--- src/rtl/rv_ctrl_pkg.sv ---
// rtl/rv_ctrl_pkg.sv - shared opcodes, states and select encodings for the multi-cycle control FSM
package rv_ctrl_pkg;

  localparam logic [6:0] OP_R = 7'b0110011;
  localparam logic [6:0] OP_I = 7'b0010011;
  localparam logic [6:0] OP_L = 7'b0000011;
  localparam logic [6:0] OP_S = 7'b0100011;
  localparam logic [6:0] OP_B = 7'b1100011;

  typedef enum logic [2:0] {
    S_IDLE   = 3'd0,
    S_FETCH  = 3'd1,
    S_DECODE = 3'd2,
    S_EXEC   = 3'd3,
    S_MEM    = 3'd4,
    S_WB     = 3'd5,
    S_HALT   = 3'd6
  } state_t;

  localparam logic [1:0] ALU_ADD   = 2'b00;
  localparam logic [1:0] ALU_SUB   = 2'b01;
  localparam logic [1:0] ALU_FUNCT = 2'b10;

  localparam logic PC_SEQ    = 1'b0;
  localparam logic PC_BRANCH = 1'b1;
  localparam logic WB_ALU    = 1'b0;
  localparam logic WB_MDR    = 1'b1;
  localparam logic ADDR_PC   = 1'b0;
  localparam logic ADDR_ALU  = 1'b1;

  function automatic logic is_supported(input logic [6:0] op);
    return (op == OP_R) || (op == OP_I) || (op == OP_L) || (op == OP_S) || (op == OP_B);
  endfunction

endpackage

--- src/rtl/instret_counter.sv ---
// rtl/instret_counter.sv - wrapping retired-instruction counter
module instret_counter #(
  parameter int INSTRET_W = 32
) (
  input  logic                 clk,
  input  logic                 reset,
  input  logic                 inc,
  output logic [INSTRET_W-1:0] count
);

  // Count one per retiring edge; natural overflow wraps to zero.
  always_ff @(posedge clk or posedge reset) begin
    if (reset) count <= '0;
    else if (inc) count <= count + 1'b1;
  end

endmodule

--- src/rtl/multicycle_ctrl.sv ---
// rtl/multicycle_ctrl.sv - multi-cycle RV32I-subset control FSM (optional TRAP_ILLEGAL_EN halts on bad opcode)
module multicycle_ctrl
  import rv_ctrl_pkg::*;
#(
  parameter int INSTRET_W = 32
) (
  input  logic                 clk,
  input  logic                 reset,
  input  logic [6:0]           opcode,
  input  logic                 br_eq,
  input  logic                 br_nq,
  input  logic                 load,
  input  logic                 store,
  input  logic                 alu_zero,
  input  logic                 mem_ready,
  output logic                 mem_req,
  output logic                 mem_we,
  output logic                 mem_addr_sel,
  output logic                 ir_we,
  output logic                 mdr_we,
  output logic                 pc_we,
  output logic                 pc_src,
  output logic                 alu_src_b,
  output logic [1:0]           alu_op,
  output logic                 reg_we,
  output logic                 wb_sel,
  output logic [2:0]           state,
  output logic [INSTRET_W-1:0] instret,
  output logic                 illegal
);

  state_t state_q, state_nxt;
  logic   retire;
`ifdef TRAP_ILLEGAL_EN
  logic   illegal_set;
  logic   illegal_q;
`endif

  // State register; async reset drops any in-flight memory request at once.
  always_ff @(posedge clk or posedge reset) begin
    if (reset) state_q <= S_IDLE;
    else state_q <= state_nxt;
  end

  // Next-state and control decode; outputs depend on state, IR class and mem_ready.
  always_comb begin
    state_nxt    = state_q;
    retire       = 1'b0;
    mem_req      = 1'b0;
    mem_we       = 1'b0;
    mem_addr_sel = ADDR_PC;
    ir_we        = 1'b0;
    mdr_we       = 1'b0;
    pc_we        = 1'b0;
    pc_src       = PC_SEQ;
    alu_src_b    = 1'b0;
    alu_op       = ALU_ADD;
    reg_we       = 1'b0;
    wb_sel       = WB_ALU;
`ifdef TRAP_ILLEGAL_EN
    illegal_set  = 1'b0;
`endif
    case (state_q)
      S_IDLE: state_nxt = S_FETCH;
      S_FETCH: begin
        mem_req      = 1'b1;
        mem_addr_sel = ADDR_PC;
        if (mem_ready) begin
          ir_we     = 1'b1;
          state_nxt = S_DECODE;
        end
      end
      S_DECODE: begin
        if (is_supported(opcode)) begin
          state_nxt = S_EXEC;
        end else begin
`ifdef TRAP_ILLEGAL_EN
          illegal_set = 1'b1;
          state_nxt   = S_HALT;
`else
          pc_we     = 1'b1;
          pc_src    = PC_SEQ;
          retire    = 1'b1;
          state_nxt = S_FETCH;
`endif
        end
      end
      S_EXEC: begin
        case (opcode)
          OP_R: begin
            alu_op    = ALU_FUNCT;
            state_nxt = S_WB;
          end
          OP_I: begin
            alu_src_b = 1'b1;
            alu_op    = ALU_FUNCT;
            state_nxt = S_WB;
          end
          OP_L, OP_S: begin
            alu_src_b = 1'b1;
            state_nxt = S_MEM;
          end
          OP_B: begin
            alu_op    = ALU_SUB;
            pc_we     = 1'b1;
            pc_src    = (br_eq & alu_zero) | (br_nq & ~alu_zero);
            retire    = 1'b1;
            state_nxt = S_FETCH;
          end
          default: state_nxt = S_FETCH;
        endcase
      end
      S_MEM: begin
        mem_req      = 1'b1;
        mem_addr_sel = ADDR_ALU;
        mem_we       = store;
        alu_src_b    = 1'b1;
        alu_op       = ALU_ADD;
        if (mem_ready) begin
          if (opcode == OP_S) begin
            pc_we     = 1'b1;
            pc_src    = PC_SEQ;
            retire    = 1'b1;
            state_nxt = S_FETCH;
          end else begin
            mdr_we    = 1'b1;
            state_nxt = S_WB;
          end
        end
      end
      S_WB: begin
        reg_we    = 1'b1;
        wb_sel    = load ? WB_MDR : WB_ALU;
        alu_src_b = (opcode != OP_R);
        alu_op    = ((opcode == OP_R) || (opcode == OP_I)) ? ALU_FUNCT : ALU_ADD;
        pc_we     = 1'b1;
        pc_src    = PC_SEQ;
        retire    = 1'b1;
        state_nxt = S_FETCH;
      end
      S_HALT: state_nxt = S_HALT;
      default: state_nxt = S_IDLE;
    endcase
  end

`ifdef TRAP_ILLEGAL_EN
  // Sticky illegal-opcode flag, cleared only by reset.
  always_ff @(posedge clk or posedge reset) begin
    if (reset) illegal_q <= 1'b0;
    else if (illegal_set) illegal_q <= 1'b1;
  end
  assign illegal = illegal_q;
`else
  assign illegal = 1'b0;
`endif

  assign state = state_q;

  instret_counter #(.INSTRET_W(INSTRET_W)) u_instret (
    .clk   (clk),
    .reset (reset),
    .inc   (retire),
    .count (instret)
  );

endmodule

--- config.mk ---
export PLATFORM = ihp-sg13g2
export DESIGN_NAME = multicycle_ctrl
export DESIGN_NICKNAME = d
export VERILOG_FILES = /design/src/rtl/rv_ctrl_pkg.sv /design/src/rtl/instret_counter.sv /design/src/rtl/multicycle_ctrl.sv
export SDC_FILE = /design/constraint.sdc
export NUM_CORES = 1
export LEC_CHECK = 0
export ABC_CLOCK_PERIOD_IN_PS = 3400
export BUFFER_PORTS_ARGS = -buffer_cell sg13g2_buf_4
export CAP_MARGIN = 0
export CELL_PAD_IN_SITES_DETAIL_PLACEMENT = 0
export CELL_PAD_IN_SITES_GLOBAL_PLACEMENT = 1
export CORE_MARGIN = 20
export CORE_UTILIZATION = 44
export CTS_CLUSTER_DIAMETER = 150
export CTS_CLUSTER_SIZE = 5
export DETAILED_ROUTE_END_ITERATION = 10
export PLACE_DENSITY_LB_ADDON = 0.08
export SLEW_MARGIN = 20
export SYNTH_ARGS = -nofsm -noshare
export SYNTH_HDL_FRONTEND = slang
export SYNTH_SLANG_ARGS = --single-unit
--- constraint.sdc ---
create_clock -name clk -period 3.4 [get_ports clk]
set_clock_uncertainty 0.15 [all_clocks]
set_input_delay 1.02 -clock clk [delete_from_list [all_inputs] [get_ports clk]]
set_output_delay 1.02 -clock clk [all_outputs]
set_load 0.005 [all_outputs]
==> summary.json, run 1 <==
{
  "die_area": {"value": 0.0165, "unit": "mm^2"},
  "antenna_found_initial": {"value": 0},
  "timing.critical_path.to_type": {"value": "output pin"},
  "crit_type": {"value": "in2out"},
  "synth.yosys.seq_area_share": {"value": 0.498},
  "syn-instance-count": {"value": 188},
  "layout.cells.most_common": {"value": "buf_4"},
  "slew_limit_headroom": {"value": 0.906},
  "avgSynthCellArea": {"value": 18.3, "unit": "um^2"},
  "place.detailed.hpwl": {"value": 5.44, "unit": "mm"},
  "yosys-top-cells-area": {"value": "dfrbpq_1, xor2_1, xnor2_1"},
  "post-cts-setup-buffer-count": {"value": 0},
  "layout_min_cycle_time": {"value": 3120, "unit": "ps"},
  "hold_violations": {"value": 0},
  "inserted_diodes": {"value": 0},
  "postSynthRegisterBits": {"value": 35},
  "clkSinkCount": {"value": 35},
  "initial_utilization": {"value": 0.471},
  "routed_via_density": {"value": 5.70},
  "grt_start_max_net_pins": {"value": 9},
  "tightestPinTransition": {"value": 236, "unit": "ps"},
  "cts_inserted_buffers": {"value": 9},
  "timing.max_cap.violations": {"value": 0},
  "yosys_warn_count": {"value": 1},
  "timing.hold.worst.class": {"value": "reg2reg"},
  "synth_nets": {"value": 203},
  "worstSetupStartpointType": {"value": "primary input"},
  "min_period_over_period": {"value": 0.918},
  "clk_pin_slew": {"value": 40, "unit": "ps"},
  "dieHeight": {"value": 128, "unit": "um"},
  "dr_total_vias": {"value": 1517},
  "mappedNetlistArea": {"value": 0.00344, "unit": "mm^2"},
  "design.core.area": {"value": 0.00730, "unit": "mm^2"},
  "ctsHoldBuffers": {"value": 0},
  "crit_path_max_fanout": {"value": 7},
  "layout_common_cells": {"value": "buf_4, dfrbpq_1, inv_1"},
  "cts_htree_levels": {"value": 3},
  "groute.usage.overall": {"value": 0.0598},
  "ios": {"value": 63},
  "root_buffer": {"value": "buf_4"},
  "setup_viol": {"value": 0},
  "first_global_vias": {"value": 1631},
  "power_density": {"value": 201, "unit": "mW/mm^2"},
  "grt_overflow_total": {"value": 0},
  "wire_length_of_the_first_global_routing_pass": {"value": 10.7, "unit": "mm"},
  "detailroute.wirelength.metal3": {"value": 2.88, "unit": "mm"},
  "synthDistinctLibCells": {"value": 35},
  "finalWirelength": {"value": 6.79, "unit": "mm"},
  "io_buffers": {"value": 61},
  "clk-insertion-delay-late": {"value": 220, "unit": "ps"},
  "cts_resized": {"value": 0},
  "post_route_cells_drive_above_1_share": {"value": 0.301},
  "area_delta_synth_final": {"value": 28.6, "unit": "%"},
  "fanout_violations": {"value": 0},
  "floorplan.rows": {"value": 22},
  "floorplan.die.width": {"value": 128, "unit": "um"},
  "nNetsFinal": {"value": 278},
  "tap_cells": {"value": 0},
  "drtAntennaViolNets": {"value": 0},
  "final.setup.tns": {"value": 0, "unit": "ps"},
  "timing.hold.ws": {"value": 140, "unit": "ps"},
  "cts_tree": {"value": "built"},
  "globalplace.congestion": {"value": 0.546},
  "power.ir.vdd_worst": {"value": 0.982, "unit": "mV"},
  "wl_metal2": {"value": 3.86, "unit": "mm"},
  "max-clock-path-buffers": {"value": 2},
  "worstPathArrival": {"value": 1950, "unit": "ps"},
  "fillers": {"value": 383},
  "worst_ep_required_time": {"value": 2230, "unit": "ps"},
  "synth_area_leader_cell": {"value": "dfrbpq_1"},
  "detail_route.first_pass.iterations": {"value": 4},
  "remaining_drc_errors": {"value": 0},
  "synthDominantCellAreaShare": {"value": 0.498},
  "report.final.slew_viol_count": {"value": 0},
  "clock.fmax": {"value": 0.320, "unit": "GHz"},
  "grt_setup_unrepaired": {"value": "false"},
  "status": {"value": "finished clean"},
  "p_leak": {"value": 0.209, "unit": "uW"},
  "routedWlPerCell": {"value": 25.5, "unit": "um"},
  "drt_iter0_drc": {"value": 80},
  "wl_metal4": {"value": 51, "unit": "um"}
}
-- cell usage after synthesis --
cell type and number:
nor2_1 7, nand2b_1 2, xor2_1 17, a21o_1 1, and3_1 1, nor3_1 7
buf_4 1, xnor2_1 16, nor4_1 6, and2_1 7, nor3_2 3, nor2b_2 1
or4_1 1, nand3_1 7, nor4_2 3, a22oi_1 2, and4_1 10, nand2_1 11
buf_8 2, o21ai_1 5, nor2b_1 4, nand4_1 9, buf_2 2, inv_1 14
nand3b_1 1, a21oi_1 4, or2_1 1, or3_1 1, inv_2 1, buf_1 2
and4_2 1, buf_16 1, nand2_2 1, dfrbpq_1 35, tielo 1
-- area by class of cell --
cell class              instances  area (um^2)  area share
clock buffers                   9          131      0.0295
inverters                      15         83.5      0.0189
flip-flops and latches         35         1710       0.388
multi-input cells             129         1500       0.338
tie cells                       1         7.26     0.00164
clock inverters                 5         27.2     0.00615
repair buffers                 72          965       0.218
-- report_power, final --
part           switching (uW)  total, uW  internal, uW
Combinational            37.9       93.6          55.6
Clock                    94.6        196           101
Sequential               24.5        599           574
-- per-layer routing --
metal | global-route usage | vias to the layer above | part of all wire
Metal1 | - | 827 | -
Metal2 | 0.156 | 678 | 0.57
Metal4 | 0 | 0 | 0.0075
Metal3 | 0.0911 | 12 | 0.42
Metal5 | 0 | - | 0
-- worst paths after layout --
path,slack (ps),endpoint,from,cells past startpoint
min,140,u_instret.count[31],u_instret.count[31],1
max,280,pc_we,opcode[0],7
max reg2reg,1600,u_instret.count[23],state[2],8
min reg2reg,140,u_instret.count[31],u_instret.count[31],1
max in group asynchronous,1590,u_instret.count[31],reset,4
min in group asynchronous,1000,u_instret.count[15],reset,2
-- worst max-delay path, cell delays in order --
cell	delay (ps)
buf_4	70
nand2_2	50
or3_1	190
or4_1	250
and4_2	170
inv_2	90
buf_4	110
-- metrics by stage --
step	instances	utilization	power, uW	worst slack [ps]	area (um^2)
after CTS	266	0.606	900	274	4420
final	266	0.606	888	280	4420
after global routing	266	0.606	929	193	4420
after detailed placement	252	0.584	701	276	4270
after global placement	252	0.584	698	313	4270
after floorplan	188	-	645	500	3440
-- state kept, by name, summed over array words and instances (netlist names) --
register and flops:
state 3, u_instret.count 32
-- logic make-up (layout without fill, tap and decap cells) --
family	after synthesis	count (layout)	synth area share
other cells	1	1	0.00211
flops	35	35	0.498
simple gates	84	84	0.262
xor+xnor	33	33	0.139
compound gates	12	12	0.0337
buf+inv	23	101	0.0649
Note: power is estimated with default switching activity, not from simulation.
==> run 2, diff against run 1 <==
--- a/config.mk
+++ b/config.mk
@@ -6,8 +6,7 @@
 export NUM_CORES = 1
 export LEC_CHECK = 0
 export ABC_CLOCK_PERIOD_IN_PS = 3400
-export BUFFER_PORTS_ARGS = -buffer_cell sg13g2_buf_4
-export CAP_MARGIN = 0
+export BUFFER_PORTS_ARGS = -buffer_cell sg13g2_buf_2
 export CELL_PAD_IN_SITES_DETAIL_PLACEMENT = 0
 export CELL_PAD_IN_SITES_GLOBAL_PLACEMENT = 1
 export CORE_MARGIN = 20
==> run 2 against run 1 <==
  * Register-to-register slack about the same
  * Non-clock buffer count grew 1
  * Highest routed layer unchanged
  * Final cell count increased by 0.38%
  * First-iteration DRC count is 38% lower
==> summary.json, run 2 (synthesized netlist as in run 1, its figures left out) <==
{
  "timing.critical_path.to_type": {"value": "output pin", "change": "unchanged"},
  "largest_register_ff_count": {"value": 32, "change": "unchanged"},
  "final.setup.tns": {"value": 0, "unit": "ps", "change": "unchanged"},
  "power.ir.vdd_worst": {"value": 2.02, "unit": "mV", "change": "was 0.982 mV"},
  "first_global_vias": {"value": 1579, "change": "was 1,631"},
  "tap_cells": {"value": 0, "change": "unchanged"},
  "root_buffer": {"value": "buf_4", "change": "unchanged"},
  "finish.utilization": {"value": 0.561, "change": "was 0.606"},
  "fanout_violations": {"value": 0, "change": "unchanged"},
  "dr_total_vias": {"value": 1497, "change": "was 1,517"},
  "post_route_cells_drive_above_1_share": {"value": 0.300, "change": "was 0.301"},
  "design.core.area": {"value": 0.00730, "unit": "mm^2", "change": "unchanged"},
  "timing.hold.worst.class": {"value": "reg2reg", "change": "unchanged"},
  "layout_common_cells": {"value": "buf_2, dfrbpq_1, inv_1", "change": "was buf_4, dfrbpq_1, inv_1"},
  "fillers": {"value": 408, "change": "was 383"},
  "power_density": {"value": 213, "unit": "mW/mm^2", "change": "was 201 mW/mm^2"},
  "hold_path_startpoint": {"value": "u_instret.count[31]", "change": "unchanged"},
  "drtAntennaViolNets": {"value": 0, "change": "unchanged"},
  "inserted_diodes": {"value": 0, "change": "unchanged"},
  "slew_limit_headroom": {"value": 0.898, "change": "was 0.906"},
  "worstPathArrival": {"value": 1930, "unit": "ps", "change": "was 1950 ps"},
  "globalplace.congestion": {"value": 0.550, "change": "was 0.546"},
  "ios": {"value": 63, "change": "unchanged"},
  "grt_start_max_net_pins": {"value": 9, "change": "unchanged"},
  "p_leak": {"value": 0.220, "unit": "uW", "change": "was 0.209 uW"},
  "cts_tree": {"value": "built", "change": "unchanged"},
  "floorplan.die.width": {"value": 128, "unit": "um", "change": "unchanged"},
  "dieHeight": {"value": 128, "unit": "um", "change": "unchanged"},
  "cellInternalPower": {"value": 714, "unit": "uW", "change": "was 731 uW"},
  "worst_ep_required_time": {"value": 2230, "unit": "ps", "change": "about the same"},
  "timing.hold.worst_endpoint": {"value": "u_instret.count[31]", "change": "unchanged"},
  "netSwitchingFraction": {"value": 0.182, "change": "was 0.177"},
  "clkSinkCount": {"value": 35, "change": "unchanged"},
  "initial_utilization": {"value": 0.471, "change": "unchanged"},
  "floorplan.rows": {"value": 22, "change": "unchanged"},
  "crit_path_max_fanout": {"value": 8, "change": "was 7"},
  "ctsHoldBuffers": {"value": 0, "change": "unchanged"},
  "top_register": {"value": "u_instret.count", "change": "unchanged"},
  "setup_viol": {"value": 0, "change": "unchanged"},
  "seqPwrFrac": {"value": 0.685, "change": "was 0.674"},
  "cts_htree_levels": {"value": 3, "change": "unchanged"},
  "nNetsFinal": {"value": 279, "change": "was 278"},
  "layout_min_cycle_time": {"value": 3100, "unit": "ps", "change": "was 3120 ps"},
  "reg2reg_slack": {"value": 1590, "unit": "ps", "change": "was 1600 ps"},
  "routedWlPerCell": {"value": 25.5, "unit": "um", "change": "about the same"},
  "area_delta_synth_final": {"value": 19.1, "unit": "%", "change": "was 28.6%"},
  "worstSetupStartpointType": {"value": "primary input", "change": "unchanged"},
  "status": {"value": "finished clean", "change": "unchanged"},
  "crit_type": {"value": "in2out", "change": "unchanged"},
  "p_sw": {"value": 159, "unit": "uW", "change": "was 157 uW"},
  "routed_via_density": {"value": 5.61, "change": "was 5.70"},
  "clk_pin_slew": {"value": 40, "unit": "ps", "change": "about the same"},
  "remaining_drc_errors": {"value": 0, "change": "unchanged"},
  "cts_resized": {"value": 0, "change": "unchanged"},
  "clock.fmax": {"value": 0.322, "unit": "GHz", "change": "was 0.320 GHz"},
  "layout.cells.most_common": {"value": "buf_2", "change": "was buf_4"},
  "tightestPinTransition": {"value": 256, "unit": "ps", "change": "was 236 ps"},
  "wire_length_of_the_first_global_routing_pass": {"value": 10.5, "unit": "mm", "change": "was 10.7 mm"},
  "grt_setup_unrepaired": {"value": "false", "change": "unchanged"},
  "multi_input_area": {"value": 0.00150, "unit": "mm^2", "change": "unchanged"},
  "min_period_over_period": {"value": 0.912, "change": "was 0.918"},
  "power.share.combinational": {"value": 0.088, "change": "was 0.105"},
  "groute.usage.overall": {"value": 0.0595, "change": "was 0.0598"},
  "timing.max_cap.violations": {"value": 0, "change": "unchanged"},
  "register_area": {"value": 0.00171, "unit": "mm^2", "change": "unchanged"},
  "critical_path.reg2reg.startpoint": {"value": "state[0]", "change": "was state[2]"},
  "finalWirelength": {"value": 6.82, "unit": "mm", "change": "was 6.79 mm"},
  "report.final.slew_viol_count": {"value": 0, "change": "unchanged"},
  "die_area": {"value": 0.0165, "unit": "mm^2", "change": "unchanged"},
  "io_buffers": {"value": 61, "change": "unchanged"},
  "detail_route.first_pass.iterations": {"value": 4, "change": "unchanged"},
  "holdPathStages": {"value": 1, "change": "unchanged"},
  "rr_worst_depth": {"value": 8, "change": "unchanged"},
  "regToRegEndpoint": {"value": "u_instret.count[3]", "change": "was u_instret.count[23]"},
  "place.detailed.hpwl": {"value": 5.39, "unit": "mm", "change": "was 5.44 mm"},
  "post-cts-setup-buffer-count": {"value": 0, "change": "unchanged"},
  "clk-insertion-delay-late": {"value": 220, "unit": "ps", "change": "about the same"},
  "max-clock-path-buffers": {"value": 2, "change": "unchanged"},
  "hold_violations": {"value": 0, "change": "unchanged"},
  "cts_inserted_buffers": {"value": 9, "change": "unchanged"},
  "drt_iter0_drc": {"value": 50, "change": "was 80"},
  "antenna_found_initial": {"value": 0, "change": "unchanged"},
  "grt_overflow_total": {"value": 0, "change": "unchanged"},
  "power.share.clock": {"value": 0.228, "change": "was 0.221"}
}
run 2: changes by cell type in the layout (fill, tap and decap cells not counted), sizes merged:
cell  previous run  this run
buf             81        82
run 2: worst max path at each step:
stage / start / endpoint / slack [ps] / cells after the start
global placement: opcode[0] / pc_we / 330 / 7
detailed placement: opcode[0] / pc_we / 280 / 7
finish: opcode[0] / pc_we / 300 / 7
floorplan: opcode[0] / pc_we / 500 / 6
CTS: opcode[0] / pc_we / 280 / 7
global route: opcode[4] / pc_we / 210 / 7
run 2: final cells by class:
| cell class | count | area share |
|---|---|---|
| sequential | 35 | 0.418 |
| multi-input combinational | 129 | 0.365 |
| timing repair buffer | 73 | 0.156 |
| clock buffer | 9 | 0.0319 |
| inverter | 15 | 0.0204 |
| clock inverter | 5 | 0.00664 |
| tie | 1 | 0.00177 |
run 2: stage by stage:
stage               instance area (um^2)  hold slack (ps)  power [uW]  cells  setup slack, ps
floorplan                           3440              114         645    188              500
global placement                    3940              116         680    253              326
detailed placement                  3940              122         684    253              285
CTS                                 4100              135         882    267              284
global route                        4100              150         909    267              206
finish                              4100              131         874    267              298
run 2: power groups by stage:
| stage | Clock (uW) | Combinational (uW) | Sequential [uW] |
|---|---|---|---|
| 3_3_place_gp | 0 | 77.9 | 602 |
| 3_5_place_dp | 0 | 79.4 | 604 |
| 2_1_floorplan | 0 | 45.4 | 599 |
| 5_1_grt | 220 | 87.3 | 601 |
| 4_1_cts | 204 | 79.9 | 598 |
| 6_report | 199 | 76.8 | 598 |
run 2: critical path, stage by stage:
cell     delay, ps
buf_2           60
nand2_2         50
or3_1          180
or4_1          250
and4_2         180
inv_2           90
buf_2           90
run 2: routing by layer:
| layer | global-route usage | wire, um |
|---|---|---|
| Metal5 | 0 | 0 |
| Metal3 | 0.0902 | 2830 |
| Metal4 | 0 | 19 |
| Metal2 | 0.156 | 3970 |
==> run 3, diff against run 2 <==
--- a/config.mk
+++ b/config.mk
@@ -5,12 +5,14 @@
 export SDC_FILE = /design/constraint.sdc
 export NUM_CORES = 1
 export LEC_CHECK = 0
+export ABC_AREA = 1
 export ABC_CLOCK_PERIOD_IN_PS = 3400
 export BUFFER_PORTS_ARGS = -buffer_cell sg13g2_buf_2
 export CELL_PAD_IN_SITES_DETAIL_PLACEMENT = 0
 export CELL_PAD_IN_SITES_GLOBAL_PLACEMENT = 1
+export CORE_ASPECT_RATIO = 0.6
 export CORE_MARGIN = 20
-export CORE_UTILIZATION = 44
+export CORE_UTILIZATION = 43
 export CTS_CLUSTER_DIAMETER = 150
 export CTS_CLUSTER_SIZE = 5
 export DETAILED_ROUTE_END_ITERATION = 10
@@ -18,4 +20,5 @@
 export SLEW_MARGIN = 20
 export SYNTH_ARGS = -nofsm -noshare
 export SYNTH_HDL_FRONTEND = slang
+export SYNTH_HIERARCHICAL = 1
 export SYNTH_SLANG_ARGS = --single-unit
==> run 3 against run 2 <==
  * Total power grew 12%
  * Wire length shrank 8.1%
  * Via count shrank 0.27%
  * First-iteration DRC count grew 8.0%
  * Count of clock-buffer cells in the layout is the same
  * Combinational power grew 72%
  * Clock power is essentially flat
  * Global-route usage shrank 0.48 points
  * Fmax grew 3.7%
  * Area after synthesis shrank 4.1%
  * Critical path type unchanged
==> summary.json, run 3 <==
{
  "status": {"value": "finished clean", "change": "unchanged"},
  "synth_area_leader_cell": {"value": "dfrbpq_1", "change": "unchanged"},
  "grt_overflow_total": {"value": 0, "change": "unchanged"},
  "synth.yosys.seq_area_share": {"value": 0.520, "change": "was 0.498"},
  "post_synth_most_frequent_cells": {"value": "dfrbpq_1, nand2_1, inv_1, nor2_1, nand3_1", "change": "was dfrbpq_1, xor2_1, xnor2_1, inv_1, nand2_1"},
  "hold_violations": {"value": 0, "change": "unchanged"},
  "timing.critical_path.to_type": {"value": "output pin", "change": "unchanged"},
  "slew_limit_headroom": {"value": 0.870, "change": "was 0.898"},
  "yosys_warn_count": {"value": 4, "change": "was 1"},
  "worst_ep_required_time": {"value": 2230, "unit": "ps", "change": "about the same"},
  "timing.hold.worst.class": {"value": "reg2reg", "change": "unchanged"},
  "drt_iter0_drc": {"value": 54, "change": "was 50"},
  "ios": {"value": 63, "change": "unchanged"},
  "netSwitchingFraction": {"value": 0.203, "change": "was 0.182"},
  "crit_type": {"value": "in2out", "change": "unchanged"},
  "first_global_vias": {"value": 1605, "change": "was 1,579"},
  "synth_nets": {"value": 223, "change": "was 203"},
  "antenna_found_initial": {"value": 0, "change": "unchanged"},
  "layout.cells.most_common": {"value": "buf_2", "change": "unchanged"},
  "root_buffer": {"value": "buf_4", "change": "unchanged"},
  "detail_route.first_pass.iterations": {"value": 4, "change": "unchanged"},
  "area_delta_synth_final": {"value": 22.4, "unit": "%", "change": "was 19.1%"},
  "finalWirelength": {"value": 6.27, "unit": "mm", "change": "was 6.82 mm"},
  "cts_tree": {"value": "built", "change": "unchanged"},
  "grt_setup_unrepaired": {"value": "false", "change": "unchanged"},
  "crit_path_max_fanout": {"value": 5, "change": "was 8"},
  "ctsHoldBuffers": {"value": 0, "change": "unchanged"},
  "design.core.area": {"value": 0.00725, "unit": "mm^2", "change": "was 0.00730 mm^2"},
  "cpLargestDelayFamily": {"value": "simple AND/OR/NAND/NOR gates", "change": "unchanged"},
  "largest_register_ff_count": {"value": 32, "change": "unchanged"},
  "cellInternalPower": {"value": 777, "unit": "uW", "change": "was 714 uW"},
  "dr_total_vias": {"value": 1493, "change": "was 1,497"},
  "routed_via_density": {"value": 5.20, "change": "was 5.61"},
  "mappedNetlistArea": {"value": 0.00330, "unit": "mm^2", "change": "was 0.00344 mm^2"},
  "post_route_cells_drive_above_1_share": {"value": 0.324, "change": "was 0.300"},
  "tightestPinTransition": {"value": 326, "unit": "ps", "change": "was 256 ps"},
  "top_register": {"value": "u_instret/count", "change": "was u_instret.count"},
  "power.ir.vdd_worst": {"value": 4.23, "unit": "mV", "change": "was 2.02 mV"},
  "drtAntennaViolNets": {"value": 0, "change": "unchanged"},
  "die_area": {"value": 0.0165, "unit": "mm^2", "change": "about the same"},
  "initial_utilization": {"value": 0.455, "change": "was 0.471"},
  "io_buffers": {"value": 61, "change": "unchanged"},
  "cts_inserted_buffers": {"value": 9, "change": "unchanged"},
  "groute.usage.overall": {"value": 0.0547, "change": "was 0.0595"},
  "synthDistinctLibCells": {"value": 23, "change": "was 35"},
  "power_density": {"value": 241, "unit": "mW/mm^2", "change": "was 213 mW/mm^2"},
  "p_sw": {"value": 197, "unit": "uW", "change": "was 159 uW"},
  "seqPwrFrac": {"value": 0.663, "change": "was 0.685"},
  "dieHeight": {"value": 108, "unit": "um", "change": "was 128 um"},
  "wire_length_of_the_first_global_routing_pass": {"value": 9.76, "unit": "mm", "change": "was 10.5 mm"},
  "most_frequently_used_flop_master_after_synthesis": {"value": "dfrbpq_1", "change": "unchanged"},
  "postSynthRegisterBits": {"value": 35, "change": "unchanged"},
  "cp_slowest_stage_delay": {"value": 190, "unit": "ps", "change": "was 250 ps"},
  "layout_common_cells": {"value": "buf_2, dfrbpq_1, inv_1", "change": "unchanged"},
  "synthDominantCellAreaShare": {"value": 0.520, "change": "was 0.498"},
  "report.final.slew_viol_count": {"value": 0, "change": "unchanged"},
  "setup_viol": {"value": 0, "change": "unchanged"},
  "yosys-top-cells-area": {"value": "dfrbpq_1, xnor2_1, nand2_1", "change": "was dfrbpq_1, xor2_1, xnor2_1"},
  "syn-instance-count": {"value": 208, "change": "was 188"},
  "clock.fmax": {"value": 0.334, "unit": "GHz", "change": "was 0.322 GHz"},
  "fanout_violations": {"value": 0, "change": "unchanged"},
  "avgSynthCellArea": {"value": 15.9, "unit": "um^2", "change": "was 18.3 um^2"},
  "floorplan.rows": {"value": 17, "change": "was 22"},
  "globalplace.congestion": {"value": 0.507, "change": "was 0.550"},
  "routedWlPerCell": {"value": 21.8, "unit": "um", "change": "was 25.5 um"},
  "clk-insertion-delay-late": {"value": 220, "unit": "ps", "change": "about the same"},
  "p_leak": {"value": 0.215, "unit": "uW", "change": "was 0.220 uW"},
  "max-clock-path-buffers": {"value": 2, "change": "unchanged"},
  "clk_pin_slew": {"value": 40, "unit": "ps", "change": "about the same"},
  "min_period_over_period": {"value": 0.880, "change": "was 0.912"},
  "floorplan.die.width": {"value": 153, "unit": "um", "change": "was 128 um"},
  "leading_cell_type_by_number_of_instances_after_synthesis": {"value": "dfrbpq_1", "change": "unchanged"},
  "tap_cells": {"value": 0, "change": "unchanged"},
  "nNetsFinal": {"value": 299, "change": "was 279"},
  "final.setup.tns": {"value": 0, "unit": "ps", "change": "unchanged"},
  "timing.max_cap.violations": {"value": 0, "change": "unchanged"},
  "power.share.combinational": {"value": 0.136, "change": "was 0.088"},
  "place.detailed.hpwl": {"value": 5.20, "unit": "mm", "change": "was 5.39 mm"},
  "critical-path-slowest-cell": {"value": "nand3_1", "change": "was or4_1"},
  "cts_htree_levels": {"value": 3, "change": "unchanged"},
  "remaining_drc_errors": {"value": 0, "change": "unchanged"},
  "path_buf_inv": {"value": 4, "change": "was 3"},
  "path_cells": {"value": "buf_2 -> inv_1 -> nand2_2 -> nor2_2 -> inv_2 -> nor2_2 -> nand2_2 -> nand3_1 -> nand3_1 -> buf_2", "change": "was buf_2 -> nand2_2 -> or3_1 -> or4_1 -> and4_2 -> inv_2 -> buf_2"},
  "cts_resized": {"value": 0, "change": "unchanged"},
  "power.total": {"value": 975, "unit": "uW", "change": "was 874 uW"},
  "clkSinkCount": {"value": 35, "change": "unchanged"},
  "grt_start_max_net_pins": {"value": 9, "change": "unchanged"},
  "power.share.clock": {"value": 0.201, "change": "was 0.228"},
  "worstPathArrival": {"value": 1820, "unit": "ps", "change": "was 1930 ps"},
  "inserted_diodes": {"value": 0, "change": "unchanged"},
  "worstSetupStartpointType": {"value": "primary input", "change": "unchanged"},
  "layout_min_cycle_time": {"value": 2990, "unit": "ps", "change": "was 3100 ps"},
  "post-cts-setup-buffer-count": {"value": 0, "change": "unchanged"}
}
[run 3: cell count changes after synthesis, moves of 6 or more]
| cell | before | now |
|---|---|---|
| a21oi_1 | 4 | 10 |
| and2_1 | 7 | 1 |
| and4_1 | 10 | 0 |
| inv_1 | 14 | 24 |
| nand2_1 | 11 | 26 |
| nand3_1 | 7 | 17 |
| nand4_1 | 9 | 2 |
| nor2_1 | 7 | 24 |
| nor2_2 | 0 | 6 |
| nor2b_1 | 4 | 13 |
| nor4_1 | 6 | 0 |
| xor2_1 | 17 | 7 |
[run 3: worst paths after layout]
| kind | startpoint | end | slack (ps) | cells past startpoint |
|---|---|---|---|---|
| min in group asynchronous | reset | state[2] | 900 | 2 |
| max | opcode[2] | pc_we | 410 | 10 |
| min reg2reg | u_instret/count[24] | u_instret/count[24] | 140 | 1 |
| min | u_instret/count[24] | u_instret/count[24] | 140 | 1 |
| max in group asynchronous | reset | u_instret/count[20] | 1700 | 4 |
| max reg2reg | state[2] | u_instret/count[10] | 1370 | 14 |
[run 3: cell type report]
cell class | count | area, um^2
clock inverter | 5 | 27.2
clock buffer | 9 | 131
multi-input combinational | 143 | 1400
sequential | 35 | 1710
inverter | 28 | 171
fill | 435 | 3210
timing repair buffer | 66 | 590
tie | 1 | 7.26
[run 3: routing by layer]
layer / vias up / GRT usage / wire length (um)
Metal1: 834 / - / -
Metal2: 657 / 0.115 / 2880
Metal3: 2 / 0.105 / 3380
Metal4: 0 / 0 / 7
Metal5: - / 0 / 0
[run 3: per-stage QoR]
stage / cells / hold WS (ps) / instance area [um^2] / utilization / worst slack (ps)
final: 287 / 137 / 4040 / 0.557 / 409
after global routing: 287 / 156 / 4040 / 0.557 / 298
after CTS: 287 / 143 / 4040 / 0.557 / 400
after detailed placement: 273 / 127 / 3880 / 0.535 / 403
after global placement: 273 / 129 / 3880 / 0.535 / 419
after floorplan: 208 / 121 / 3300 / - / 682
[run 3: power by group through the flow]
| stage | registers [uW] | clock network [uW] | logic (uW) |
|---|---|---|---|
| after floorplan | 645 | 0 | 71.2 |
| after global placement | 652 | 0 | 137 |
| after detailed placement | 652 | 0 | 136 |
| after CTS | 646 | 201 | 137 |
| after global routing | 652 | 216 | 155 |
| final | 646 | 196 | 132 |
[run 3: kinds of logic (layout without fill, tap and decap cells)]
kind of cell | Yosys count | count (layout) | synth area share
and+or+nand+nor | 110 | 110 | 0.299
buffers and inverters | 29 | 108 | 0.0539
DFF | 35 | 35 | 0.520
xor gates and xnor gates | 21 | 21 | 0.0924
other | 1 | 1 | 0.00220
AOI/OAI and AO/OA | 12 | 12 | 0.0330
[run 3: worst register-to-register path, delay by kind of cell (launching register included)]
family	cells	stage delay, ps
xor gates and xnor gates	1	100
DFF	1	280
and+or+nand+nor	10	1190
buffers and inverters	3	190
